## src/rtl/tick_countdown.sv

```systemverilog
// Tick-driven countdown timer: IDLE -> RUN -> EXPIRED with a one-cycle done pulse.
// Optional macro TICK_COUNTDOWN_AUTO_RELOAD_EN turns the terminal tick into a periodic reload.
module tick_countdown #(
  parameter int unsigned WIDTH = 8
) (
  input  logic             clk,
  input  logic             reset,
  input  logic             start,
  input  logic             stop,
  input  logic [WIDTH-1:0] load_value,
  input  logic             tick,
  output logic             timer_en,
  output logic             busy,
  output logic             done,
  output logic [WIDTH-1:0] remaining
);

  typedef enum logic [1:0] {
    ST_IDLE    = 2'd0,
    ST_RUN     = 2'd1,
    ST_EXPIRED = 2'd2
  } state_t;

  state_t           state_q;
  state_t           state_next;
  logic [WIDTH-1:0] remaining_q;
  logic             load_zero;
  logic             terminal_tick;

  assign load_zero     = (load_value == '0);
  assign terminal_tick = tick && (remaining_q == WIDTH'(1));

`ifdef TICK_COUNTDOWN_AUTO_RELOAD_EN
  logic [WIDTH-1:0] reload_q;
  logic             wrap_q;
`endif

  // State register
  always_ff @(posedge clk) begin
    if (reset) begin
      state_q <= ST_IDLE;
    end else begin
      state_q <= state_next;
    end
  end

  // Next-state logic; stop outranks start, start outranks tick
  always_comb begin
    state_next = state_q;
    case (state_q)
      ST_IDLE: begin
        if (start) begin
          state_next = load_zero ? ST_EXPIRED : ST_RUN;
        end
      end
      ST_RUN: begin
        if (stop) begin
          state_next = ST_IDLE;
        end else if (start) begin
          state_next = load_zero ? ST_EXPIRED : ST_RUN;
        end else if (terminal_tick) begin
`ifdef TICK_COUNTDOWN_AUTO_RELOAD_EN
          state_next = ST_RUN;
`else
          state_next = ST_EXPIRED;
`endif
        end
      end
      ST_EXPIRED: begin
        state_next = ST_IDLE;
      end
      default: begin
        state_next = ST_IDLE;
      end
    endcase
  end

  // Countdown datapath
  always_ff @(posedge clk) begin
    if (reset) begin
      remaining_q <= '0;
`ifdef TICK_COUNTDOWN_AUTO_RELOAD_EN
      reload_q    <= '0;
      wrap_q      <= 1'b0;
`endif
    end else begin
`ifdef TICK_COUNTDOWN_AUTO_RELOAD_EN
      wrap_q <= 1'b0;
`endif
      case (state_q)
        ST_IDLE: begin
          if (start) begin
            remaining_q <= load_value;
`ifdef TICK_COUNTDOWN_AUTO_RELOAD_EN
            reload_q    <= load_value;
`endif
          end
        end
        ST_RUN: begin
          if (stop) begin
            remaining_q <= '0;
          end else if (start) begin
            remaining_q <= load_value;
`ifdef TICK_COUNTDOWN_AUTO_RELOAD_EN
            reload_q    <= load_value;
`endif
          end else if (terminal_tick) begin
`ifdef TICK_COUNTDOWN_AUTO_RELOAD_EN
            remaining_q <= reload_q;
            wrap_q      <= 1'b1;
`else
            remaining_q <= '0;
`endif
          end else if (tick && (remaining_q != '0)) begin
            remaining_q <= remaining_q - WIDTH'(1);
          end
        end
        default: begin
          remaining_q <= remaining_q;
        end
      endcase
    end
  end

  // Outputs decoded from registered state only
  always_comb begin
    busy      = 1'b0;
    timer_en  = 1'b0;
    done      = 1'b0;
    remaining = remaining_q;
    case (state_q)
      ST_RUN: begin
        busy     = 1'b1;
        timer_en = 1'b1;
      end
      ST_EXPIRED: begin
        done = 1'b1;
      end
      default: begin
        done = 1'b0;
      end
    endcase
`ifdef TICK_COUNTDOWN_AUTO_RELOAD_EN
    if (wrap_q) begin
      done = 1'b1;
    end
`endif
  end

endmodule
```

## config.mk

```make
export PLATFORM = asap7
export DESIGN_NAME = tick_countdown
export DESIGN_NICKNAME = d
export VERILOG_FILES = /design/src/rtl/tick_countdown.sv
export SDC_FILE = /design/constraint.sdc
export NUM_CORES = 1
export LEC_CHECK = 0
export CORE_MARGIN = 1.5
export CORE_UTILIZATION = 55
export CORNER = WC
export CTS_BUF_LIST = BUFx4_ASAP7_75t_R
export CTS_CLUSTER_DIAMETER = 10
export DETAILED_ROUTE_END_ITERATION = 7
export DONT_BUFFER_PORTS = 1
export PLACE_DENSITY = 0.71
export REMOVE_ABC_BUFFERS = 1
export SLEW_MARGIN = 40
export SYNTH_ARGS = -nofsm -noshare
export SYNTH_HDL_FRONTEND = slang
export SYNTH_SLANG_ARGS = --single-unit
export TNS_END_PERCENT = 20
```

## constraint.sdc

```tcl
# times in ps, capacitances in fF
create_clock -name clk -period 1020 [get_ports clk]
set_input_delay 153 -clock clk [delete_from_list [all_inputs] [get_ports clk]]
set_output_delay 153 -clock clk [all_outputs]
set_load 2 [all_outputs]
```

## asap7_excerpts/config.mk

```make
# Excerpt of asap7/config.mk
# The design's config.mk overrides what is set with ?=.
export DONT_USE_CELLS          = *x1p*_ASAP7* *xp*_ASAP7*
export DONT_USE_CELLS          += SDF* ICG*
export IO_PLACER_H             ?= M4
export IO_PLACER_V             ?= M5
export MIN_ROUTING_LAYER       ?= M2
export MIN_CLK_ROUTING_LAYER   ?= M4
export MAX_ROUTING_LAYER       ?= M7
```

## asap7_excerpts/tech.lef

```lef
# Excerpt of asap7/lef/asap7_tech_1x_201209.lef
LAYER M2
  TYPE ROUTING ;
  DIRECTION HORIZONTAL ;
  WIDTH 0.018 ;
  PITCH 0.045 0.036 ;
END M2
LAYER M3
  TYPE ROUTING ;
  DIRECTION VERTICAL ;
  PITCH 0.036 ;
  WIDTH 0.018 ;
END M3
LAYER M4
  TYPE ROUTING ;
  DIRECTION HORIZONTAL ;
  PITCH 0.048 ;
  WIDTH 0.024 ;
END M4
LAYER M5
  TYPE ROUTING ;
  DIRECTION VERTICAL ;
  PITCH 0.048 ;
  WIDTH 0.024 ;
END M5
LAYER M6
  TYPE ROUTING ;
  DIRECTION HORIZONTAL ;
  PITCH 0.064 ;
  WIDTH 0.032 ;
END M6
LAYER M7
  TYPE ROUTING ;
  DIRECTION VERTICAL ;
  PITCH 0.064 ;
  WIDTH 0.032 ;
  TYPE ROUTING ;
  DIRECTION VERTICAL ;
END M7
# Excerpt of asap7/lef/asap7sc7p5t_28_R_1x_220121a.lef
SITE asap7sc7p5t
  CLASS CORE ;
  SIZE 0.054 BY 0.270 ;
END asap7sc7p5t
```

## asap7_excerpts/setRC.tcl

```tcl
# Excerpt of asap7/setRC.tcl
# Resistance in kohm and capacitance in fF, per um of wire. Final timing uses extracted values instead.
set_layer_rc -layer M2 -resistance 4.62311E-02 -capacitance 1.84542E-01
set_layer_rc -layer M3 -resistance 3.63251E-02 -capacitance 1.53955E-01
set_layer_rc -layer M4 -resistance 2.03083E-02 -capacitance 1.89434E-01
set_layer_rc -layer M5 -resistance 1.93005E-02 -capacitance 1.71593E-01
set_layer_rc -layer M6 -resistance 1.18619E-02 -capacitance 1.76146E-01
set_layer_rc -layer M7 -resistance 1.25311E-02 -capacitance 1.47030E-01
set_wire_rc -signal -resistance 3.23151E-02 -capacitance 1.73323E-01
set_wire_rc -clock -resistance 5.13971E-02 -capacitance 1.44549E-01
```

## asap7_excerpts/cells.lib

```liberty
/* Excerpt of the cell library that the flow read, with its values unchanged. It holds, for a
   selection of cell families, the type with the most total area after synthesis (run 1). It also
   covers part of the worst setup path after synthesis (run 1). Delay tables are given for some arcs
   of that path. The other tables are samples, cut to their first index points. All files have the
   units and conditions of the first. Other cells, attributes and tables are omitted. */
/* asap7/lib/NLDM/asap7sc7p5t_AO_RVT_SS_nldm_211120.lib.gz */
library (asap7sc7p5t_AO_RVT_SS_nldm_211120) {
  delay_model : table_lookup;
  capacitive_load_unit (1,ff);
  leakage_power_unit : "1pW";
  time_unit : "1ps";
  voltage_unit : "1V";
  nom_temperature : 100;
  nom_voltage : 0.63;
  operating_conditions (PVT_0P63V_100C) {
    process : 1;
    temperature : 100;
    voltage : 0.63;
  }
  cell (AO221x1_ASAP7_75t_R) {
    area : 0.1458;
    leakage_power () {
      value : 1552.65;
    }
    pin (Y) {
      direction : output;
      function : "(A1 * A2) + (B1 * B2) + (C)";
    }
    pin (A1) {
      direction : input;
      capacitance : 0.437155;
    }
    pin (A2) {
      direction : input;
      capacitance : 0.404668;
    }
    pin (B1) {
      direction : input;
      capacitance : 0.483656;
    }
    pin (B2) {
      direction : input;
      capacitance : 0.451061;
    }
    pin (C) {
      direction : input;
      capacitance : 0.447895;
    }
  }
}
/* asap7/lib/NLDM/asap7sc7p5t_INVBUF_RVT_SS_nldm_220122.lib.gz */
library (asap7sc7p5t_INVBUF_RVT_SS_nldm_211120) {
  lu_table_template (delay_template_7x7_x1) {
    variable_1 : input_net_transition;
    variable_2 : total_output_net_capacitance;
  }
  cell (BUFx6f_ASAP7_75t_R) {
    area : 0.1458;
    pin (Y) {
      direction : output;
      function : "A";
      timing () {
        related_pin : "A";
        timing_sense : positive_unate;
        timing_type : combinational;
        cell_fall (delay_template_7x7_x1) {
          index_1 ("5, 10, 20, 40, 80, 160, 320");
          index_2 ("2.88, 5.76, 11.52, 23.04, 46.08, 92.16, 184.32");
          values ( \
            "23.4347, 26.8166, 32.4494, 42.4492, 61.4884, 99.0754, 174.014", \
            "25.3251, 28.6431, 34.2268, 44.2316, 63.2571, 100.827, 175.808", \
            "28.8082, 32.1925, 37.8381, 47.8333, 66.8814, 104.484, 179.415", \
            "35.6888, 39.0962, 44.7122, 54.6717, 73.7153, 111.175, 186.126", \
            "45.8207, 49.4843, 55.4354, 65.6246, 84.6795, 122.125, 197.015", \
            "59.1864, 63.2342, 69.599, 80.1976, 99.4632, 136.81, 211.456", \
            "76.2117, 80.7925, 87.8708, 99.0524, 118.571, 156.154, 230.7" \
          );
        }
      }
    }
    pin (A) {
      direction : input;
      capacitance : 1.11924;
    }
  }
}
/* asap7/lib/NLDM/asap7sc7p5t_OA_RVT_SS_nldm_211120.lib.gz */
library (asap7sc7p5t_OA_RVT_SS_nldm_211120) {
  cell (OA211x2_ASAP7_75t_R) {
    area : 0.11664;
    leakage_power () {
      value : 2244.72;
    }
    pin (Y) {
      direction : output;
      function : "(A1 * B * C) + (A2 * B * C)";
    }
    pin (A1) {
      direction : input;
      capacitance : 0.452518;
    }
    pin (A2) {
      direction : input;
      capacitance : 0.481403;
    }
    pin (B) {
      direction : input;
      capacitance : 0.364942;
    }
    pin (C) {
      direction : input;
      capacitance : 0.375156;
    }
  }
}
/* asap7/lib/NLDM/asap7sc7p5t_SEQ_RVT_SS_nldm_220123.lib */
library (asap7sc7p5t_SEQ_RVT_SS_nldm_220123) {
  power_lut_template (passive_power_template_7x1) {
    variable_1 : input_transition_time;
  }
  cell (DFFHQNx1_ASAP7_75t_R) {
    area : 0.2916;
    leakage_power () {
      value : 3148.24;
    }
    pin (QN) {
      direction : output;
      function : "IQN";
    }
    pin (CLK) {
      direction : input;
      capacitance : 0.446638;
      internal_power () {
        when : "(!D * !QN)";
        fall_power (passive_power_template_7x1) {
          index_1 ("5, 10, 20");
          values ( \
            "0.451302, 0.449199, 0.445102" \
          );
        }
      }
    }
    pin (D) {
      direction : input;
      capacitance : 0.524726;
    }
    ff (IQN,IQNN) {
      clocked_on : "CLK";
      next_state : "!D";
    }
  }
}
/* asap7/lib/NLDM/asap7sc7p5t_SIMPLE_RVT_SS_nldm_211120.lib.gz */
library (asap7sc7p5t_SIMPLE_RVT_SS_nldm_211120) {
  lu_table_template (delay_template_7x7_x1) {
    variable_1 : input_net_transition;
    variable_2 : total_output_net_capacitance;
  }
  cell (OR4x1_ASAP7_75t_R) {
    area : 0.10206;
    pin (Y) {
      direction : output;
      function : "(A) + (B) + (C) + (D)";
      timing () {
        related_pin : "D";
        timing_sense : positive_unate;
        timing_type : combinational;
        cell_fall (delay_template_7x7_x1) {
          index_1 ("5, 10, 20, 40, 80, 160, 320");
          index_2 ("0.72, 1.44, 2.88, 5.76, 11.52, 23.04, 46.08");
          values ( \
            "56.8821, 63.1783, 73.3117, 90.016, 119.582, 175.923, 287.422", \
            "57.9101, 64.2198, 74.318, 91.0416, 120.609, 176.954, 288.462", \
            "59.705, 66.0229, 76.118, 92.8381, 122.403, 178.752, 290.258", \
            "62.8918, 69.2171, 79.3043, 96.0238, 125.631, 181.93, 293.455", \
            "68.3739, 74.7798, 84.9038, 101.72, 131.353, 187.615, 299.114", \
            "75.2236, 81.9544, 92.5313, 109.861, 140.027, 196.596, 308.073", \
            "85.4376, 92.6479, 103.887, 121.816, 152.666, 209.758, 321.758" \
          );
        }
      }
    }
    pin (A) {
      direction : input;
      capacitance : 0.553988;
    }
    pin (B) {
      direction : input;
      capacitance : 0.50988;
    }
    pin (C) {
      direction : input;
      capacitance : 0.505853;
    }
    pin (D) {
      direction : input;
      capacitance : 0.524946;
    }
  }
}
```

### The excerpt's cells in the synthesized netlist (run 1)

Instances and area
* DFFHQNx1: count 10, total area 2.916 µm²
* OA211x2: count 10, total area 1.166 µm²
* AO221x1: count 7, total area 1.021 µm²
* BUFx6f: count 7, total area 1.021 µm²
* OR4x1: count 3, total area 0.306 µm²
* types not in the excerpt (23): count 55, total area 5.847 µm²
* total: count 92, total area 12.276 µm²

### Worst setup path after synthesis (run 1), arc by arc

No wires, ideal clock.

* path kind: in2reg
* arrival at the input port: 153.0 ps

Arcs
* OR4x1: pins D to Y, edges fall to fall, input transition 0.0 ps, load capacitance 1.52 fF, arc delay 62.7 ps
* BUFx6f: pins A to Y, edges fall to fall, input transition 31.5 ps, load capacitance 5.52 fF, arc delay 35.9 ps
* AOI22x1: pins A2 to Y, edges fall to rise, input transition 17.0 ps, load capacitance 3.92 fF, arc delay 41.0 ps
* OA211x2: pins A1 to Y, edges rise to rise, input transition 72.9 ps, load capacitance 1.12 fF, arc delay 56.0 ps
* BUFx6f: pins A to Y, edges rise to rise, input transition 21.7 ps, load capacitance 0.52 fF, arc delay 23.6 ps

* arrival: 372.2 ps
* data required time: 993.1 ps
* setup slack: 620.9 ps

==> results.toml, run 1 <==
[run_status]
status = "complete, no violations"

[finish]
fin_util_pct = 57.0
drive_gt1_share_pct = 35.3
num_antenna_cells = 0
stdcell_area_um2 = 12.3
final_nets = 99
nFillCells = 111
multiInputGateArea_um2 = 7.38
seq_area_um2 = 2.92
area_delta_synth_final_pct = 0.121

[synth]
synth.cells.most_frequent = "10 x DFFHQNx1, 10 x OA211x2, 9 x INVx1, 7 x AO221x1, 7 x BUFx6f"
synth_top_area_share_pct = 23.8
async_flop_share_pct = 0
avgSynthCellArea_um2 = 0.133
yosysSeqAreaShare_pct = 23.8
synth_top_area_cell = "DFFHQNx1"
synth_cells = 92
ys_seq_elements = 10
synth_area_leaders = "DFFHQNx1 24%, OA211x2 9.5%, AO221x1 8.3%"
syn-cell-area_um2 = 12.3
synth_ff_type = "DFFHQNx1"
yosys_warnings = 1
ys_types = 28

[setup_path]
r2r_start = "remaining[0]$_SDFFE_PP0P_"
slowest_delay_ps = 102
cp_num_cells = 2
setup.worst_path.start = "state_q[0]$_SDFFE_PP0P_"
arrival_ps = 266
critical_path.endpoint_type = "output pin"
cpMaxStageDelayCell = "DFFHQNx1"
cp-start-kind = "register"
worstPathCellList = "INVx1, AND2x2"
r2r-end = "remaining[6]$_SDFFE_PP0P_"
reg2reg_slack_ps = 641
worstPathMaxFanout = 6
crit_buf_inv = 1
cp_top_family = "flip-flops"
critPathCapture = "busy"
ff2ff_path_depth = 4
required_ps = 867
critPathKind = "reg2out"

[floorplanning]
die_x_um = 7.72
die_h_um = 7.72
start_util_pct = 56.9
die_area_um2 = 59.7
core_um2 = 21.6
ios = 24
fp-row-count = 17

[timing]
hold_viol_final = 0
whs_ps = 75.9
fin_crit_ps = 419
drv_slew = 0
setup_viol = 0
fin_ws_ps = 601
worst_clock_skew_ps = 2.25
setup_tns_ps = 0
max_slew_margin_pct = 65.0
post-route-period-util_pct = 41.1
rsz0062_at_grt = "false"
tightestPinTransition_ps = 112
fmax_mhz = 2390

[cts]
cts_made_buffers = 3
postCtsResizedCells = 0
cts_buffer_depth = 2
clock_sinks = 10
insertion_delay_ps = 68
post-cts-setup-buffers = 0
cts-root-buf = "BUFx4"
h-tree-depth = 1
clkTransAtPathRegs_ps = 23
cts_tree = "done"
cts_hold_buffers = 0

[global_route]
grtUsagem4_pct = 3.85
grt_max_degree = 12
grt_pass1_vias = 797
grt_busiest_layer = "M2"
m2_usage_pct = 9.92
track_usage_pct = 5.22
m3_usage_pct = 9.44
grt_pass1_wl_um = 379
grt-ovfl-total = 0

[placed_design]
portBuffers = 0
place.gp.congestion = 0.471
pre_cts_ws_ps = 611
dp_hpwl_um = 198
place_area_um2 = 11.9

[drt]
vias = 892
wire_per_inst_um = 2.07
drc = 0
routed_via_density = 7.50
ant_nets = 0
wl_um = 246
drt_first_pass_iters = 4
drt_first_iter_violations = 51

[pwr]
power_switching_w = 0.0000105
powerDensity_mw_per_mm2 = 2540
pwr-share-comb_pct = 36.2
power_leakage_nw = 116
p_int_w = 0.0000206
clkPwrFrac_pct = 24.3
ir_drop_mv = 0.903
switching_share_pct = 33.5
seq_power_share_pct = 39.5

[min_path]
hold_path_class = "in2reg"
min-delay-start = "reset"

[run]
max_cap_viol_count = 0
[worst min-delay path by stage]
stage	endpoint	slack, ps	cells after the start
after floorplan	remaining[3]$_SDFFE_PP0P_	109	1
after global placement	remaining[3]$_SDFFE_PP0P_	120	1
after global routing	remaining[3]$_SDFFE_PP0P_	75	1
after CTS	remaining[3]$_SDFFE_PP0P_	75	1
final	remaining[3]$_SDFFE_PP0P_	76	1
after detailed placement	remaining[3]$_SDFFE_PP0P_	119	1
[stage by stage]
| step | total power (W) | instances |
|---|---|---|
| final | 0.0000312 | 119 |
| after global routing | 0.0000320 | 119 |
| after CTS | 0.0000312 | 119 |
| after detailed placement | 0.0000238 | 115 |
| after global placement | 0.0000238 | 115 |
| after floorplan | 0.0000226 | 81 |
[layout by cell type (no fill, tap or decap), drive strengths merged, types with 4 or more instances in the layout]
cell,count
AO22,4
AO221,7
AO21,6
XNOR2,4
INV,14
AND4,4
OA211,10
DFFHQN,10
[power groups by stage]
stage	combinational [W]	clock, W	sequential [W]
3_3_place_gp	0.0000112	0	0.0000126
2_1_floorplan	0.0000103	0	0.0000123
5_1_grt	0.0000117	0.00000787	0.0000124
6_report	0.0000113	0.00000758	0.0000123
4_1_cts	0.0000112	0.00000762	0.0000123
3_5_place_dp	0.0000112	0	0.0000126
[worst reg2reg max path, stage by stage (launching register included)]
cell and delay, ps:
DFFHQNx1 114, AND4x2 92, NAND3x2 36, AOI22x1 58, OA211x2 60
[final cells by class]
class / instances / share of cell area [%]
clock buffer: 3 / 2.49
clock inverter: 1 / 0.474
inverter: 13 / 5.22
multi-input combinational: 58 / 60.0
sequential: 10 / 23.7
tap: 34 / 8.07
[kinds of logic (layout without fill, tap and decap cells)]
logic type / after synthesis / in the layout / synth area share (%)
AO/OA/AOI/OAI: 37 / 37 / 38.6
XOR/XNOR: 4 / 4 / 5.23
buffers and inverters: 24 / 17 / 16.2
flip-flops: 10 / 10 / 23.8
AND/OR/NAND/NOR: 17 / 17 / 16.3
[registers in the layout, indices dropped and copies added (netlist names)]
register and count:
state_q 2, remaining 8
[per-layer routing]
metal | vias to the layer above | routed length [um]
M2 | 457 | 74
M5 | 0 | 21
M1 | 337 | -
M4 | 20 | 38
M6 | 0 | 0
M7 | - | 0
M3 | 78 | 110
(Power assumes the default switching activity.)
==> inputs of run 2 (changes only) <==
PLACE_DENSITY = 0.74   (was 0.71)
clock period = 375 ps   (was 1020 ps; I/O delays follow)
==> run 2 against run 1 <==
Count of clock-buffer cells in the layout did not move. Register-to-register slack got worse by 620 ps. Largest power group is now combinational logic. Setup slack got worse by 580 ps.
==> results.toml, run 2 (same netlist as run 1, synthesis figures left out) <==
[setup_path]
critPathKind = "reg2reg"
cpMostUsedCell = "OA211x2"
r2r_start = "state_q[0]$_SDFFE_PP0P_"
cp_num_cells = 4
reg2reg_slack_ps = 23
cpMaxStageDelayCell = "DFFHQNx1"
cp-start-kind = "register"
r2r-end = "remaining[5]$_SDFFE_PP0P_"
crit_buf_inv = 1
worstPathMaxFanout = 8
arrival_ps = 402
cp_top_family = "compound AO/OA/AOI/OAI gates"
critical_path.endpoint_type = "register"
worstPathCellList = "INVx1, OA211x2, AOI22x1, OA211x2"
ff2ff_path_depth = 4
required_ps = 424
slowest_delay_ps = 103

[global_route]
track_usage_pct = 5.46
grt_pass1_vias = 860
m2_usage_pct = 10.3
grt_max_degree = 10
grt_pass1_wl_um = 405
grtUsagem4_pct = 3.29
grt-ovfl-total = 0
grt_busiest_layer = "M3"
m3_usage_pct = 10.7

[placed_design]
dp_cells = 122
portBuffers = 0
dp_hpwl_um = 209
pre_cts_ws_ps = 27.2
place.gp.congestion = 0.478

[floorplanning]
core_um2 = 21.6
die_area_um2 = 59.7
die_h_um = 7.72
die_x_um = 7.72
fp-row-count = 17
ios = 24
start_util_pct = 56.9

[pwr]
power_leakage_nw = 124
ir_drop_mv = 2.68
powerDensity_mw_per_mm2 = 6710
power_w = 0.0000864

[drt]
drc = 0
wl_m2_um = 87
wire_per_inst_um = 2.05
wl_m3_um = 117
drt_first_iter_violations = 28
routed-wl-m4_um = 33
wl_um = 260
routed_via_density = 7.46
drt_first_pass_iters = 2
vias = 948
ant_nets = 0

[run]
max_cap_viol_count = 0

[finish]
area_delta_synth_final_pct = 4.87
multiInputGateArea_um2 = 7.38
drive_gt1_share_pct = 40.9
final_nets = 107
num_antenna_cells = 0
largest_reg_flops = 8
layout_common_cells = "10 x OA211x2, 10 x DFFHQNx1, 9 x INVx1, 8 x BUFx2, 7 x AO221x1"
nFillCells = 112
instances_no_fill = 127
seq_area_um2 = 2.92

[min_path]
hold_depth = 2
min-delay-start = "reset"
min_to = "remaining[3]$_SDFFE_PP0P_"
hold_path_class = "in2reg"

[cts]
clock_sinks = 10
post-cts-setup-buffers = 0
postCtsResizedCells = 0
clkTransAtPathRegs_ps = 23
insertion_delay_ps = 68
h-tree-depth = 1
cts_buffer_depth = 2
cts-root-buf = "BUFx4"
cts_tree = "done"
cts_hold_buffers = 1
cts_made_buffers = 3

[timing]
rsz0062_at_grt = "false"
setup_viol = 0
max_slew_margin_pct = 70.5
drv_slew = 0
fmax_mhz = 2840
fin_ws_ps = 22.7
post-route-period-util_pct = 93.9
tightestPinTransition_ps = 94.3
worst_clock_skew_ps = 2.30
setup_tns_ps = 0
hold_viol_final = 0
fin_crit_ps = 352

[run_status]
status = "complete, no violations"
## run 2: cell count changes in the layout (fill, tap and decap cells not counted)
cell | before | now
BUFx2 | 0 | 8
## run 2: area by class of cell
class,count,area share (%)
Sequential cell,10,22.7
Multi-Input combinational cell,58,57.3
Inverter,13,4.98
Clock buffer,3,2.38
Tap cell,34,7.70
Clock inverter,1,0.453
Timing Repair Buffer,8,4.53
## run 2: how the worst max path moves through the flow
stage	startpoint	endpoint	slack (ps)
6_report	state_q[0]$_SDFFE_PP0P_	remaining[5]$_SDFFE_PP0P_	23
5_1_grt	state_q[0]$_SDFFE_PP0P_	remaining[2]$_SDFFE_PP0P_	10
2_1_floorplan	state_q[1]$_SDFFE_PP0P_	remaining[0]$_SDFFE_PP0P_	25
3_3_place_gp	state_q[0]$_SDFFE_PP0P_	remaining[6]$_SDFFE_PP0P_	28
4_1_cts	state_q[0]$_SDFFE_PP0P_	remaining[2]$_SDFFE_PP0P_	28
3_5_place_dp	state_q[0]$_SDFFE_PP0P_	remaining[2]$_SDFFE_PP0P_	27
## run 2: metal layers
layer  share of wire [%]  vias up
M7                     0        -
M6                     0        0
M4                    13       24
M1                     -      353
M3                    45       74
M5                   8.5        0
M2                    33      497
## run 2: power by group
group          total [W]  switching, W  internal, W
sequential     0.0000315    0.00000258    0.0000289
clock          0.0000204    0.00000866    0.0000117
combinational  0.0000345     0.0000176    0.0000169
## run 2: per-stage QoR
stage          utilization [%]  instance area (um2)  hold WS (ps)
2_1_floorplan                -                 10.9          52.8
3_3_place_gp              57.7                 12.4          53.8
3_5_place_dp              57.7                 12.4          54.2
4_1_cts                   59.7                 12.9          2.77
5_1_grt                   59.7                 12.9          4.92
6_report                  59.7                 12.9          2.91
## run 2: worst reg2reg max path, delay by kind of cell (launching register included)
kind / cells / stage delay [ps]
flip-flops: 1 / 103
AO/OA/AOI/OAI: 3 / 187
buffers and inverters: 1 / 43
==> inputs of run 3 (changes only) <==
clock period = 315 ps   (was 375 ps; I/O delays follow)
==> run 3 against run 2 <==
The flow now finishes with violations (negative setup slack). Non-clock buffer count grew 15. Die area unchanged. Combinational power up 38%. First-iteration DRC count rose by 110%. Register-to-register slack worse by 41 ps. Hold slack better by 2.1 ps. Final area is 10% higher. Final cell count up 12%. Sequential power rose by 18%.
==> results.toml, run 3 (same netlist as run 1, synthesis figures left out) <==
[setup_path]
worstPathMaxFanout = 7
cpMaxStageDelayCell = "DFFHQNx1"
critPathKind = "reg2reg"
critical_path.endpoint_type = "register"
slowest_delay_ps = 100
reg2reg_slack_ps = -18
arrival_ps = 396
crit_buf_inv = 2
worstPathCellList = "INVx3, OR4x1, BUFx6f, AO221x1, OA211x2"
cp_top_family = "compound AO/OA/AOI/OAI gates"
cp-start-kind = "register"
required_ps = 378

[cts]
insertion_delay_ps = 68
h-tree-depth = 1
clock_sinks = 10
cts-root-buf = "BUFx4"
cts_tree = "done"
cts_made_buffers = 3
cts_buffer_depth = 2
clkTransAtPathRegs_ps = 23

[finish]
final_nets = 122
stdcell_area_um2 = 14.2
fin_util_pct = 65.9
layout_commonest_cell = "BUFx2"
area_delta_synth_final_pct = 15.7
largest_reg_flops = 8
nFillCells = 113
seq_area_um2 = 2.92
num_antenna_cells = 0
drive_gt1_share_pct = 50.0
multiInputGateArea_um2 = 7.39
instances_no_fill = 142
layout_common_cells = "20 x BUFx2, 10 x OA211x2, 10 x DFFHQNx1, 9 x INVx1, 7 x AO221x1"

[global_route]
grt_pass1_vias = 964
grt-ovfl-total = 0
track_usage_pct = 5.90
grt_pass1_wl_um = 433
grt_max_degree = 10

[floorplanning]
core_um2 = 21.6
start_util_pct = 56.9
die_x_um = 7.72
die_area_um2 = 59.7
ios = 24
fp-row-count = 17
die_h_um = 7.72

[drt]
drc = 0
drt_first_iter_violations = 59
vias = 1002
wire_per_inst_um = 1.90
wl_um = 270
routed_via_density = 7.06
drt_first_pass_iters = 4
ant_nets = 0

[timing]
max_slew_margin_pct = 72.2
hold_viol_final = 0
fin_ws_ps = -18.3
post-route-period-util_pct = 106
rsz0062_at_grt = "true"
tightestPinTransition_ps = 89.0
fmax_mhz = 3000
fin_crit_ps = 333
setup_viol = 10
drv_slew = 0
setup_tns_ps = -144
worst_clock_skew_ps = 2.72

[pwr]
power_switching_w = 0.0000359
seq_power_share_pct = 34.0
powerDensity_mw_per_mm2 = 7710
pwr-share-comb_pct = 43.6
p_int_w = 0.0000734
power_w = 0.000109
power_leakage_nw = 151
ir_drop_mv = 4.22
switching_share_pct = 32.8
clkPwrFrac_pct = 22.4

[placed_design]
dp_hpwl_um = 221
place_area_um2 = 13.5
portBuffers = 0
place.gp.congestion = 0.517
dp_cells = 134

[run_status]
violations = "negative setup slack"
status = "finished, violations left"

[run]
max_cap_viol_count = 0

[min_path]
hold_path_class = "in2reg"
==> run 3: cell types whose count changed in the layout (fill, tap and decap cells not counted), sizes merged <==
cell | before | now
BUF | 11 | 26
==> run 3: through the flow <==
| step | setup WS (ps) | hold slack [ps] |
|---|---|---|
| floorplan | -35.0 | 43.8 |
| global placement | -15.8 | 44.0 |
| detailed placement | -20.6 | 45.3 |
| CTS | -16.8 | 3.54 |
| global route | -23.0 | 5.54 |
| finish | -18.3 | 5.03 |
==> run 3: path summary, 6_finish.rpt <==
path,start,to,cells after the start
worst max-delay path,state_q[1]$_SDFFE_PP0P_,remaining[5]$_SDFFE_PP0P_,5
worst min-delay path,tick,remaining[3]$_SDFFE_PP0P_,2
worst max register to register,state_q[1]$_SDFFE_PP0P_,remaining[5]$_SDFFE_PP0P_,5
worst min register to register,remaining[3]$_SDFFE_PP0P_,remaining[3]$_SDFFE_PP0P_,2
==> run 3: per-layer routing <==
metal | global-route usage (%) | wire length, um | up-vias
M5 | 3.27 | 23 | 0
M1 | - | - | 383
M3 | 11.6 | 132 | 71
M7 | 0 | 0 | -
M6 | 0 | 0 | 0
M2 | 10.6 | 79 | 526
M4 | 3.57 | 35 | 22
==> run 3: cell type report <==
cell class | count | area share, %
clock buffers | 3 | 2.16
flip-flops and latches | 10 | 20.5
repair buffers | 23 | 13.3
multi-input cells | 58 | 52.1
well taps | 34 | 6.98
clock inverters | 1 | 0.411
inverters | 13 | 4.52
==> run 3: power by group through the flow <==
stage          clock [W]  combinational (W)  sequential [W]
5_1_grt        0.0000260          0.0000497       0.0000375
3_3_place_gp           0          0.0000462       0.0000382
3_5_place_dp           0          0.0000466       0.0000382
4_1_cts        0.0000250          0.0000475       0.0000372
6_report       0.0000245          0.0000477       0.0000373
2_1_floorplan          0          0.0000331       0.0000398
==> run 3: timing repair <==
item | 4_1_cts | 5_1_grt
cloned | 0 | 0
setup buffers | 1 | 0
hold endpoints to repair | 1 | 0
endpoints found under the setup margin | 11 | 12
hold buffers | 3 | 0
gates resized for setup | 0 | 1
pin swaps | 1 | 0
